### config.mk
export PLATFORM = ihp-sg13g2
export DESIGN_NAME = bound_flash_sequencer
export DESIGN_NICKNAME = d
export VERILOG_FILES = /design/src/rtl/bound_flasher_pkg.sv /design/src/rtl/thermo_decoder.sv /design/src/rtl/bound_flash_sequencer.sv
export SDC_FILE = /design/constraint.sdc
export NUM_CORES = 1
export LEC_CHECK = 0
export BUFFER_PORTS_ARGS = -buffer_cell sg13g2_buf_2
export CAP_MARGIN = 20
export CORE_AREA = 20 20 83 86
export CTS_BUF_LIST = sg13g2_buf_16
export DETAILED_ROUTE_END_ITERATION = 10
export DIE_AREA = 0 0 103 106
export GPL_ROUTABILITY_DRIVEN = 0
export PLACE_DENSITY = 0.82
export SYNTH_ARGS = -nofsm -noshare
export SYNTH_HDL_FRONTEND = slang
export SYNTH_HIERARCHICAL = 1
export SYNTH_SLANG_ARGS = --single-unit
### constraint.sdc
create_clock -name clk -period 1.49 [get_ports clk]
set_input_delay 0.298 -clock clk [delete_from_list [all_inputs] [get_ports clk]]
set_output_delay 0.298 -clock clk [all_outputs]
set_load 0.03 [all_outputs]
### src/rtl/bound_flasher_pkg.sv
// bound_flasher_pkg: shared phase encoding and default level constants for the bound flasher.
//   phase_e    : IDLE..DN3 encoded 0..6 on 3 bits
//   *_D        : default LED count, level width, turnaround and kickback levels
package bound_flasher_pkg;

    typedef enum logic [2:0] {
        IDLE = 3'd0,
        UP1  = 3'd1,
        DN1  = 3'd2,
        UP2  = 3'd3,
        DN2  = 3'd4,
        UP3  = 3'd5,
        DN3  = 3'd6
    } phase_e;

    localparam int NUM_LED_D  = 16;
    localparam int LVL_W_D    = 5;
    localparam int MID_LVL_D  = 5;
    localparam int TOP2_LVL_D = 11;
    localparam int KB_LO_D    = 5;
    localparam int KB_HI_D    = 10;

endpackage

### src/rtl/thermo_decoder.sv
// thermo_decoder: combinational level to thermometer mask, saturating at all-ones.
//   level : IN_W-bit lit count
//   mask  : OUT_W-bit pattern, bit i set when level > i
module thermo_decoder #(
    parameter int IN_W  = 5,
    parameter int OUT_W = 16
) (
    input  logic [IN_W-1:0]  level,
    output logic [OUT_W-1:0] mask
);

    for (genvar i = 0; i < OUT_W; i++) begin : g_bit
        assign mask[i] = 32'(level) > i;
    end

endmodule

### src/rtl/bound_flash_sequencer.sv
// bound_flash_sequencer: clock-enabled phase FSM and lit-level counter with flick kickback.
//   clk, rst  : system clock, synchronous active-high reset
//   flick     : start / kickback request, level-sampled
//   led_state : thermometer LED pattern decoded from level
//   level     : current lit count
//   phase     : current FSM state encoding
//   busy      : high while phase != IDLE
//   done      : one-clock pulse when the sequence completes
module bound_flash_sequencer
    import bound_flasher_pkg::*;
#(
    parameter int NUM_LED  = NUM_LED_D,
    parameter int LVL_W    = LVL_W_D,
    parameter int TICK_DIV = 2,
    parameter int MID_LVL  = MID_LVL_D,
    parameter int TOP2_LVL = TOP2_LVL_D,
    parameter int KB_LO    = KB_LO_D,
    parameter int KB_HI    = KB_HI_D
) (
    input  logic               clk,
    input  logic               rst,
    input  logic               flick,
    output logic [NUM_LED-1:0] led_state,
    output logic [LVL_W-1:0]   level,
    output logic [2:0]         phase,
    output logic               busy,
    output logic               done
);

    localparam int CNT_W = (TICK_DIV > 1) ? $clog2(TICK_DIV) : 1;
    localparam logic [LVL_W-1:0] L_TOP  = LVL_W'(NUM_LED);
    localparam logic [LVL_W-1:0] L_MID  = LVL_W'(MID_LVL);
    localparam logic [LVL_W-1:0] L_TOP2 = LVL_W'(TOP2_LVL);
    localparam logic [LVL_W-1:0] L_KLO  = LVL_W'(KB_LO);
    localparam logic [LVL_W-1:0] L_KHI  = LVL_W'(KB_HI);

    phase_e           state;
    logic [CNT_W-1:0] cnt;
    logic             tick, up, dn, bad;
    logic [LVL_W-1:0] inc, dec;

    assign tick  = cnt == CNT_W'(TICK_DIV - 1);
    assign inc   = level + 1'b1;
    assign dec   = level - 1'b1;
    assign up    = state == UP1 || state == UP2 || state == UP3;
    assign dn    = state == DN1 || state == DN2 || state == DN3;
    // Combinations the FSM can never reach on its own; recover to a clean IDLE.
    assign bad   = level > L_TOP || state > DN3 || (up && level == L_TOP) ||
                   (dn && level == '0) || (state == IDLE && level != '0);
    assign phase = state;

    always_ff @(posedge clk) begin
        if (rst) begin
            state <= IDLE;
            level <= '0;
            cnt   <= '0;
            busy  <= 1'b0;
            done  <= 1'b0;
        end else begin
            done <= 1'b0;
            cnt  <= tick ? '0 : cnt + 1'b1;
            if (bad) begin
                state <= IDLE;
                level <= '0;
                busy  <= 1'b0;
            end else if (state == IDLE) begin
                // Restart the prescaler so the first step lands TICK_DIV clocks later.
                if (flick) begin
                    state <= UP1;
                    cnt   <= '0;
                    busy  <= 1'b1;
                end
            end else if (tick) begin
                case (state)
                    UP1: begin
                        level <= inc;
                        if (inc == L_TOP) state <= DN1;
                    end
                    DN1: begin
                        level <= dec;
                        if (dec == L_MID) state <= UP2;
                    end
                    UP2: begin
                        if (flick && level == L_KHI) begin
                            level <= dec;
                            state <= DN1;
                        end else begin
                            level <= inc;
                            if (inc == L_TOP2) state <= DN2;
                        end
                    end
                    DN2: begin
                        level <= dec;
                        if (dec == '0) state <= UP3;
                    end
                    UP3: begin
                        if (flick && (level == L_KLO || level == L_KHI)) begin
                            level <= dec;
                            state <= DN2;
                        end else begin
                            level <= inc;
                            if (inc == L_TOP) state <= DN3;
                        end
                    end
                    DN3: begin
                        level <= dec;
                        if (dec == '0) begin
                            state <= IDLE;
                            busy  <= 1'b0;
                            done  <= 1'b1;
                        end
                    end
                    default: begin
                        state <= IDLE;
                        level <= '0;
                        busy  <= 1'b0;
                    end
                endcase
            end
        end
    end

    thermo_decoder #(.IN_W(LVL_W), .OUT_W(NUM_LED)) u_thermo (
        .level (level),
        .mask  (led_state)
    );

endmodule

======== After elaboration in Yosys (flattened, before gate mapping) ========
Index checks and enable logic that the tools add are counted.
cells by class
  bitwise gates (word level) .............. 3
  muxes and demuxes ....................... 25
  $lt $le $gt $ge ......................... 18
  reduce and logical (&&, ||, !) cells .... 26
  add/subtract/negate cells ............... 3
  equality and inequality tests ........... 20
operator list
  cell                                                                    count
  5-bit by 4-bit > comparator with 1-bit output (second input constant)   8
  3-bit two-way mux                                                       11
  5-bit by 3-bit > comparator with 1-bit output (second input constant)   4
  5-bit case mux with 4 select lines                                      1
  3-bit case mux with 6 select lines                                      1
  3-bit by 1-bit != test with 1-bit output (second input constant)        4
  5-bit by 3-bit equality test with 1-bit output (second input constant)  2
  5-bit by 4-bit equality test with 1-bit output (second input constant)  2
  5-bit equality test (second input constant)                             2
  5-bit by 1-bit > comparator with 1-bit output (second input constant)   2
  5-bit by 2-bit > comparator with 1-bit output (second input constant)   2
  5-bit logical NOT                                                       2
  5-bit two-way mux                                                       2
  5-bit OR reduction                                                      2
  3-bit equality test (second input constant)                             3
  1-bit logical OR                                                        9
  1-bit two-way mux                                                       9
  4-bit by 1-bit != test with 1-bit output (second input constant)        2
  8-bit AND reduction                                                     1
  3-bit by 2-bit equality test with 1-bit output (second input constant)  2
  5-bit by 1-bit adder with 5-bit output (second input constant)          1
  5-bit > comparator (second input constant)                              1
  1-bit logical AND                                                       5
  5-bit nonzero test                                                      1
  other kinds (14)                                                        16
word-level totals
  output and inout port bits .............. 26
  logic and storage cells ................. 100
  bits of input ports ..................... 3
  register bits ........................... 11

======== Depth between registers and ports, before layout ========
Gate-level depths: netlist of the first run.
  depth after elaboration ................. 8
  depth in mapped cells ................... 8
  depth with buffers taken out ............ 6

======== Cells and area by module ========
Netlist of the first run, hierarchy kept.
modules (own cells, without submodules)
  module                 seq. area each (um^2)  cells each  instances  area each (um^2)
  bound_flash_sequencer  538.9                  120         1          1681.9
  thermo_decoder         0.0                    27          1          217.7

======== Worst setup path after synthesis of the first run ========
OpenSTA, ideal clock, no wires.
  path type ............................... register to register
  from .................................... register level[1]
  to ...................................... register state[0], in the netlist phase[0]
  setup slack ............................. 166 ps
  data required time ...................... 1367 ps
  path buffers ............................ 1
  setup time .............................. 123 ps
  cell stages (with the launch flop) ...... 8
  data arrival time ....................... 1201 ps
  clock period less this slack ............ 1324 ps
  cell sequence ........................... dfrbpq_1 -> buf_8 -> nand4_1 -> nor2_1 -> nor3_1 -> a221oi_1 -> nand3_1 -> a21oi_1
on the way
  word-level cells in the longest chain between the ends .. 7
  elaborated cells on any way between the ends .. 35
  classes of those cells .................. add/sub: 2; order compare: 1; eq/ne: 12; mux: 5; reduce/logical: 15
RTL lines
  item                                                                            line                          text
  start: declaration                                                              bound_flash_sequencer.sv:24   output logic [LVL_W-1:0] level,
  start signal: assignment                                                        bound_flash_sequencer.sv:76   level <= inc;
  start signal: assignment                                                        bound_flash_sequencer.sv:88   level <= inc;
  start signal: assignment                                                        bound_flash_sequencer.sv:101  level <= inc;
  branches (longest 7 deep; another with 5-bit by 1-bit adder with 5-bit output)  n/a
  end signal: assignment                                                          bound_flash_sequencer.sv:69   state <= UP1;
  end signal: assignment                                                          bound_flash_sequencer.sv:77   if (inc == L_TOP) state <= DN1;
  end signal: assignment                                                          bound_flash_sequencer.sv:99   state <= DN2;
  end: declaration                                                                bound_flash_sequencer.sv:37   phase_e state;
Parallel ways; which one is timed is not known. The select of a mux whose other input is x is not followed.
A chain may end at the register's enable or synchronous reset.

======== Worst setup path in the final report of the first run ========
  from .................................... register level[3]
  to ...................................... register state[0], in the netlist phase[0]
Same word-level chain as after synthesis.

==> qor.yml, run 1 <==
status: "finished, final reports clean"
totalWireLength_mm: 4.71
groute.usage.overall_pct: 6.22
placed_area_mm2: 0.00225
hold_start: "rst"
sequentialPowerShare_pct: 33.4
grt_antenna_before_repair: 0
whs_ns: 0.305
slew_violations: 0
critPathRequiredTime_ns: 1.49
p_leak_nw: 101
layout_commonest_cell: "buf_2"
drtIter0Drc: 139
syn2layout_area_growth_pct: 26.6
tightestPinTransition_ns: 0.303
ys_seq_elements: 11
worst_ep_arrival_time_ns: 1.33
min_path_type: "input pin to flop"
critPathMaxFanout: 6
rows: 16
initial_utilization_pct: 50.3
cts_made_buffers: 3
n_tap_cell: 0
grt_pass1_wl_mm: 7.55
boundaryPins: 29
ys_seq_area_share_pct: 28.4
max_cap_viol_count: 0
hold_end: "cnt"
rr_endpoint: "phase[0]"
cts-root-buf: "buf_16"
vias_per_cell: 6.42
dpl.hpwl_mm: 3.72
critPathKind: "flop to flop"
ys_warn_count: 4
power_mw: 1.57
fmax_mhz: 752
layout_min_cycle_time_ns: 1.33
grt_max_degree: 9
rrSetupSlack_ns: 0.16
hold_depth: 2
power_density_mw_per_mm2: 652
tns_ns: 0
nets: 206
antenna_cells: 0
wl_per_cell_um: 23.3
drc_errors: 0
post-place-ws_ns: 0.106
h-tree-depth: 1
drive_gt1_share_pct: 21.3
internal_power_mw: 1.01
pwr-share-comb_pct: 41.2
p_sw_mw: 0.554
cts_tree: "done"
clockPowerShare_pct: 25.4
cts_buffer_depth: 2
grt_pass1_vias: 1200
rsz0062_at_grt: "no"
reg2reg_depth: 8
mostFrequentLayoutCells: "buf_2, buf_1, o21ai_1"
synth.distinct_cells: 35
numClockSinks: 11
ir_drop_mv: 5.57
avgSynthCellArea_um2: 12.9
die_area_mm2: 0.0109
fin_crit_sh_pct: 89.3
drv_fanout: 0
post_cts_resized: 0
clock_latency_ns: 0.12
skew_ns: 0.00176
antenna_left: 0
syn_area_mm2: 0.00190
worst_slack_ns: 0.159
r2r_start: "level[3]"
synthCells: 147
hold_viol_final: 0
stdcell_area_mm2: 0.00240
clk_pin_slew_ns: 0.02
yosys_most_used_dff: "dfrbpq_1"
p_sw_share_pct: 35.3
critPathCaptureType: "flop"
portBuffers: 28
core_area_mm2: 0.00377
grt.overflow.total: 0
die_x_um: 103
first_pass_iters: 4
cp-start-kind: "flop"
setup_viol: 0
dieHeight_um: 106
vias: 1297
relSlewSlack_pct: 87.9
## cells in the mapped netlist (2+ instances only)
cell type  number  area (um^2)
nor3_2          3         49.0
dfrbpq_1       11          539
nor2b_1         4         36.3
buf_1           3         21.8
nand2b_1        5         45.4
or4_1           2         29.0
inv_1           9         49.0
nor4_1          2         21.8
a21o_1          3         38.1
nand4_1         5         54.4
nor2_2          2         21.8
and2_1          3         27.2
buf_8           3         70.8
o21ai_1        16          145
buf_4           2         29.0
and4_1          2         29.0
nand3_1         5         45.4
nor2_1         12         87.1
buf_2           2         18.1
nor3_1          5         45.4
a221oi_1        6         87.1
nand3b_1        3         38.1
mux2_1          2         36.3
a21oi_1        13          118
nand2_1        14          102
## logic make-up after synthesis
group / Yosys count / share of synthesized area [%]
buffers and inverters: 21 / 10.9
muxes: 2 / 1.91
other: 1 / 0.382
AOI/OAI and AO/OA: 39 / 21.0
and+or+nand+nor: 73 / 37.4
DFF: 11 / 28.4
## sequential cells by signal, indices dropped and copies added, names as in the netlist
signal  cells
level       5
busy        1
phase       3
done        1
cnt         1
## worst max-delay path by stage
stage               slack [ns]  cells after the start       end     start
global placement          0.20                      7  level[4]  level[3]
finish                    0.16                      8  phase[0]  level[3]
CTS                        0.1                      7  phase[0]  level[2]
floorplan                 0.17                      7  phase[0]  level[1]
detailed placement        0.11                      7  phase[0]  level[2]
global route              0.05                      7  level[4]  level[3]
## critical path, cell delays in order, from the launching register on
cell      delay, ns
dfrbpq_1       0.21
buf_1          0.16
nor2b_1        0.16
and4_1         0.19
o21ai_1        0.09
a221oi_1       0.10
buf_2          0.13
nand3_1        0.09
a21oi_1        0.07
## power by group through the flow
stage	registers [mW]	clock network (mW)	logic, mW
finish	0.524	0.397	0.645
global route	0.530	0.418	0.700
CTS	0.523	0.400	0.626
detailed placement	0.526	0	0.620
global placement	0.524	0	0.603
floorplan	0.560	0	0.420
## metal layers
metal	vias to the layer above	global-route usage, %	wire length (um)
Metal5	-	0	0
Metal4	0	0	359
Metal3	76	8.82	2020
Metal2	594	17.4	2340
Metal1	627	-	-
## what timing repair did
action,CTS,global route
hold buffers,0,0
setup endpoints to repair,0,2
setup buffers,0,2
## metrics by stage
step	std cells	utilization, %
2_1_floorplan	157	-
3_3_place_gp	196	59.5
3_5_place_dp	196	59.5
4_1_cts	200	63.3
5_1_grt	202	63.7
6_report	202	63.7
## final cells by class
class | instances | area [um^2]
fill | 201 | 1370
clock buffer | 3 | 136
inverter | 11 | 67.1
timing repair buffer | 51 | 430
multi-input combinational | 114 | 1150
sequential | 11 | 539
clock inverter | 1 | 5.44
tie | 11 | 79.8
Power figures use the tool's default switching activity.
==> run 2, diff against run 1 <==
==> constraint.sdc (replaced) <==
create_clock -name clk -period 1.49 [get_ports clk]
set_input_delay 0.0745 -clock clk [delete_from_list [all_inputs] [get_ports clk]]
set_output_delay 0.0745 -clock clk [all_outputs]
set_load 0.03 [all_outputs]
==> qor.yml, run 2 (synthesis gave the netlist of run 1 again) <==
status: "finished, final reports clean"
syn2layout_area_growth_pct: 25.8
grt.overflow.total: 0
grt_antenna_before_repair: 0
portBuffers: 28
grt.busiest_layer: "Metal2"
grt_pass1_vias: 1184
cts_post_setup_buffers_inserted: 0
initial_utilization_pct: 50.3
hold_buffers: 0
grt_pass1_wl_mm: 7.47
wl_per_cell_um: 22.8
drive_gt1_share_pct: 21.5
startpoint: "level[3]"
tns_ns: 0
first_pass_iters: 4
post-place-ws_ns: 0.127
cts_buffer_depth: 2
dieHeight_um: 106
grt_use_metal2_pct: 16.8
rrSetupSlack_ns: 0.12
numClockSinks: 11
reg2reg_depth: 7
nets: 204
rsz0062_at_grt: "no"
critPathKind: "flop to flop"
power_density_mw_per_mm2: 653
worst_slack_ns: 0.124
cts_tree: "done"
antenna_cells: 0
totalWireLength_mm: 4.57
final_cells: 200
max_flop_register: "level"
vias: 1270
p_leak_nw: 102
worst_ep_arrival_time_ns: 1.36
layout_min_cycle_time_ns: 1.37
ir_drop_mv: 4.82
min_path_type: "input pin to flop"
clk_pin_slew_ns: 0.02
n_tap_cell: 0
rows: 16
dpl.hpwl_mm: 3.62
tightestPinTransition_ns: 0.309
fillers: 200
clock_latency_ns: 0.12
groute.usage.overall_pct: 6.10
setup_viol: 0
max_cap_viol_count: 0
layout_commonest_cell: "buf_2"
antenna_left: 0
dp.cells: 196
skew_ns: 0.00169
use_metal3_pct: 8.79
die_x_um: 103
core_area_mm2: 0.00377
r2r_start: "level[3]"
die_area_mm2: 0.0109
hold_viol_final: 0
cts_made_buffers: 3
slew_violations: 0
vias_per_cell: 6.35
grt_use_metal4_pct: 0
critPathCaptureType: "flop"
drc_errors: 0
h-tree-depth: 1
drtIter0Drc: 106
cts-root-buf: "buf_16"
relSlewSlack_pct: 87.7
drv_fanout: 0
grt_max_degree: 9
endpoint: "level[2]"
final_core_util_pct: 63.3
boundaryPins: 29
fin_crit_sh_pct: 91.7
mostFrequentLayoutCells: "buf_2, buf_1, o21ai_1"
critPathRequiredTime_ns: 1.48
largest_reg_flops: 5
rr_endpoint: "level[2]"
critPathMaxFanout: 6
fmax_mhz: 732
cp-start-kind: "flop"
run 2: cell count changes in the layout (fill, tap and decap cells not counted):
cell	change
buf_1	-2
run 2: stage by stage:
step	hold WS [ns]	instance area, um^2	power (mW)
6_report	0.0885	2390	1.56
5_1_grt	0.0849	2390	1.63
3_5_place_dp	0.212	2250	1.15
2_1_floorplan	0.133	1970	0.981
3_3_place_gp	0.209	2250	1.13
4_1_cts	0.0803	2390	1.55
run 2: worst max-delay path, cell delays in order (launching register included):
cell,delay [ns]
dfrbpq_1,0.20
buf_1,0.13
nand3b_1,0.19
a21oi_1,0.11
nand4_1,0.19
buf_1,0.18
buf_1,0.15
a21oi_1,0.08
run 2: where the power goes:
part	internal (mW)	switching, mW
logic	0.230	0.408
clock network	0.295	0.102
registers	0.479	0.0451
total	1.00	0.555
run 2: timing repair:
action                                  4_1_cts  5_1_grt
endpoints found under the hold margin         0        0
resized for setup                             0        1
endpoints found under the setup margin        0        3
run 2: per-layer routing:
| metal | wire length (um) | up-vias |
|---|---|---|
| Metal1 | - | 623 |
| Metal2 | 2310 | 583 |
| Metal3 | 2030 | 64 |
| Metal4 | 230 | 0 |
| Metal5 | 0 | - |
run 2: worst min-delay path by stage:
stage               startpoint  end  cells past startpoint
global route               rst  cnt                      2
CTS                        rst  cnt                      2
detailed placement         rst  cnt                      2
floorplan                  rst  cnt                      1
finish                     rst  cnt                      2
global placement           rst  cnt                      2
run 2: layout make-up:
| cell class | instances | area (um^2) | area share [%] |
|---|---|---|---|
| inverter | 11 | 67.1 | 2.81 |
| clock inverter | 1 | 5.44 | 0.228 |
| clock buffer | 3 | 136 | 5.69 |
| timing repair buffer | 49 | 415 | 17.4 |
| multi-input combinational | 114 | 1150 | 48.0 |
| tie | 11 | 79.8 | 3.34 |
| sequential | 11 | 539 | 22.6 |
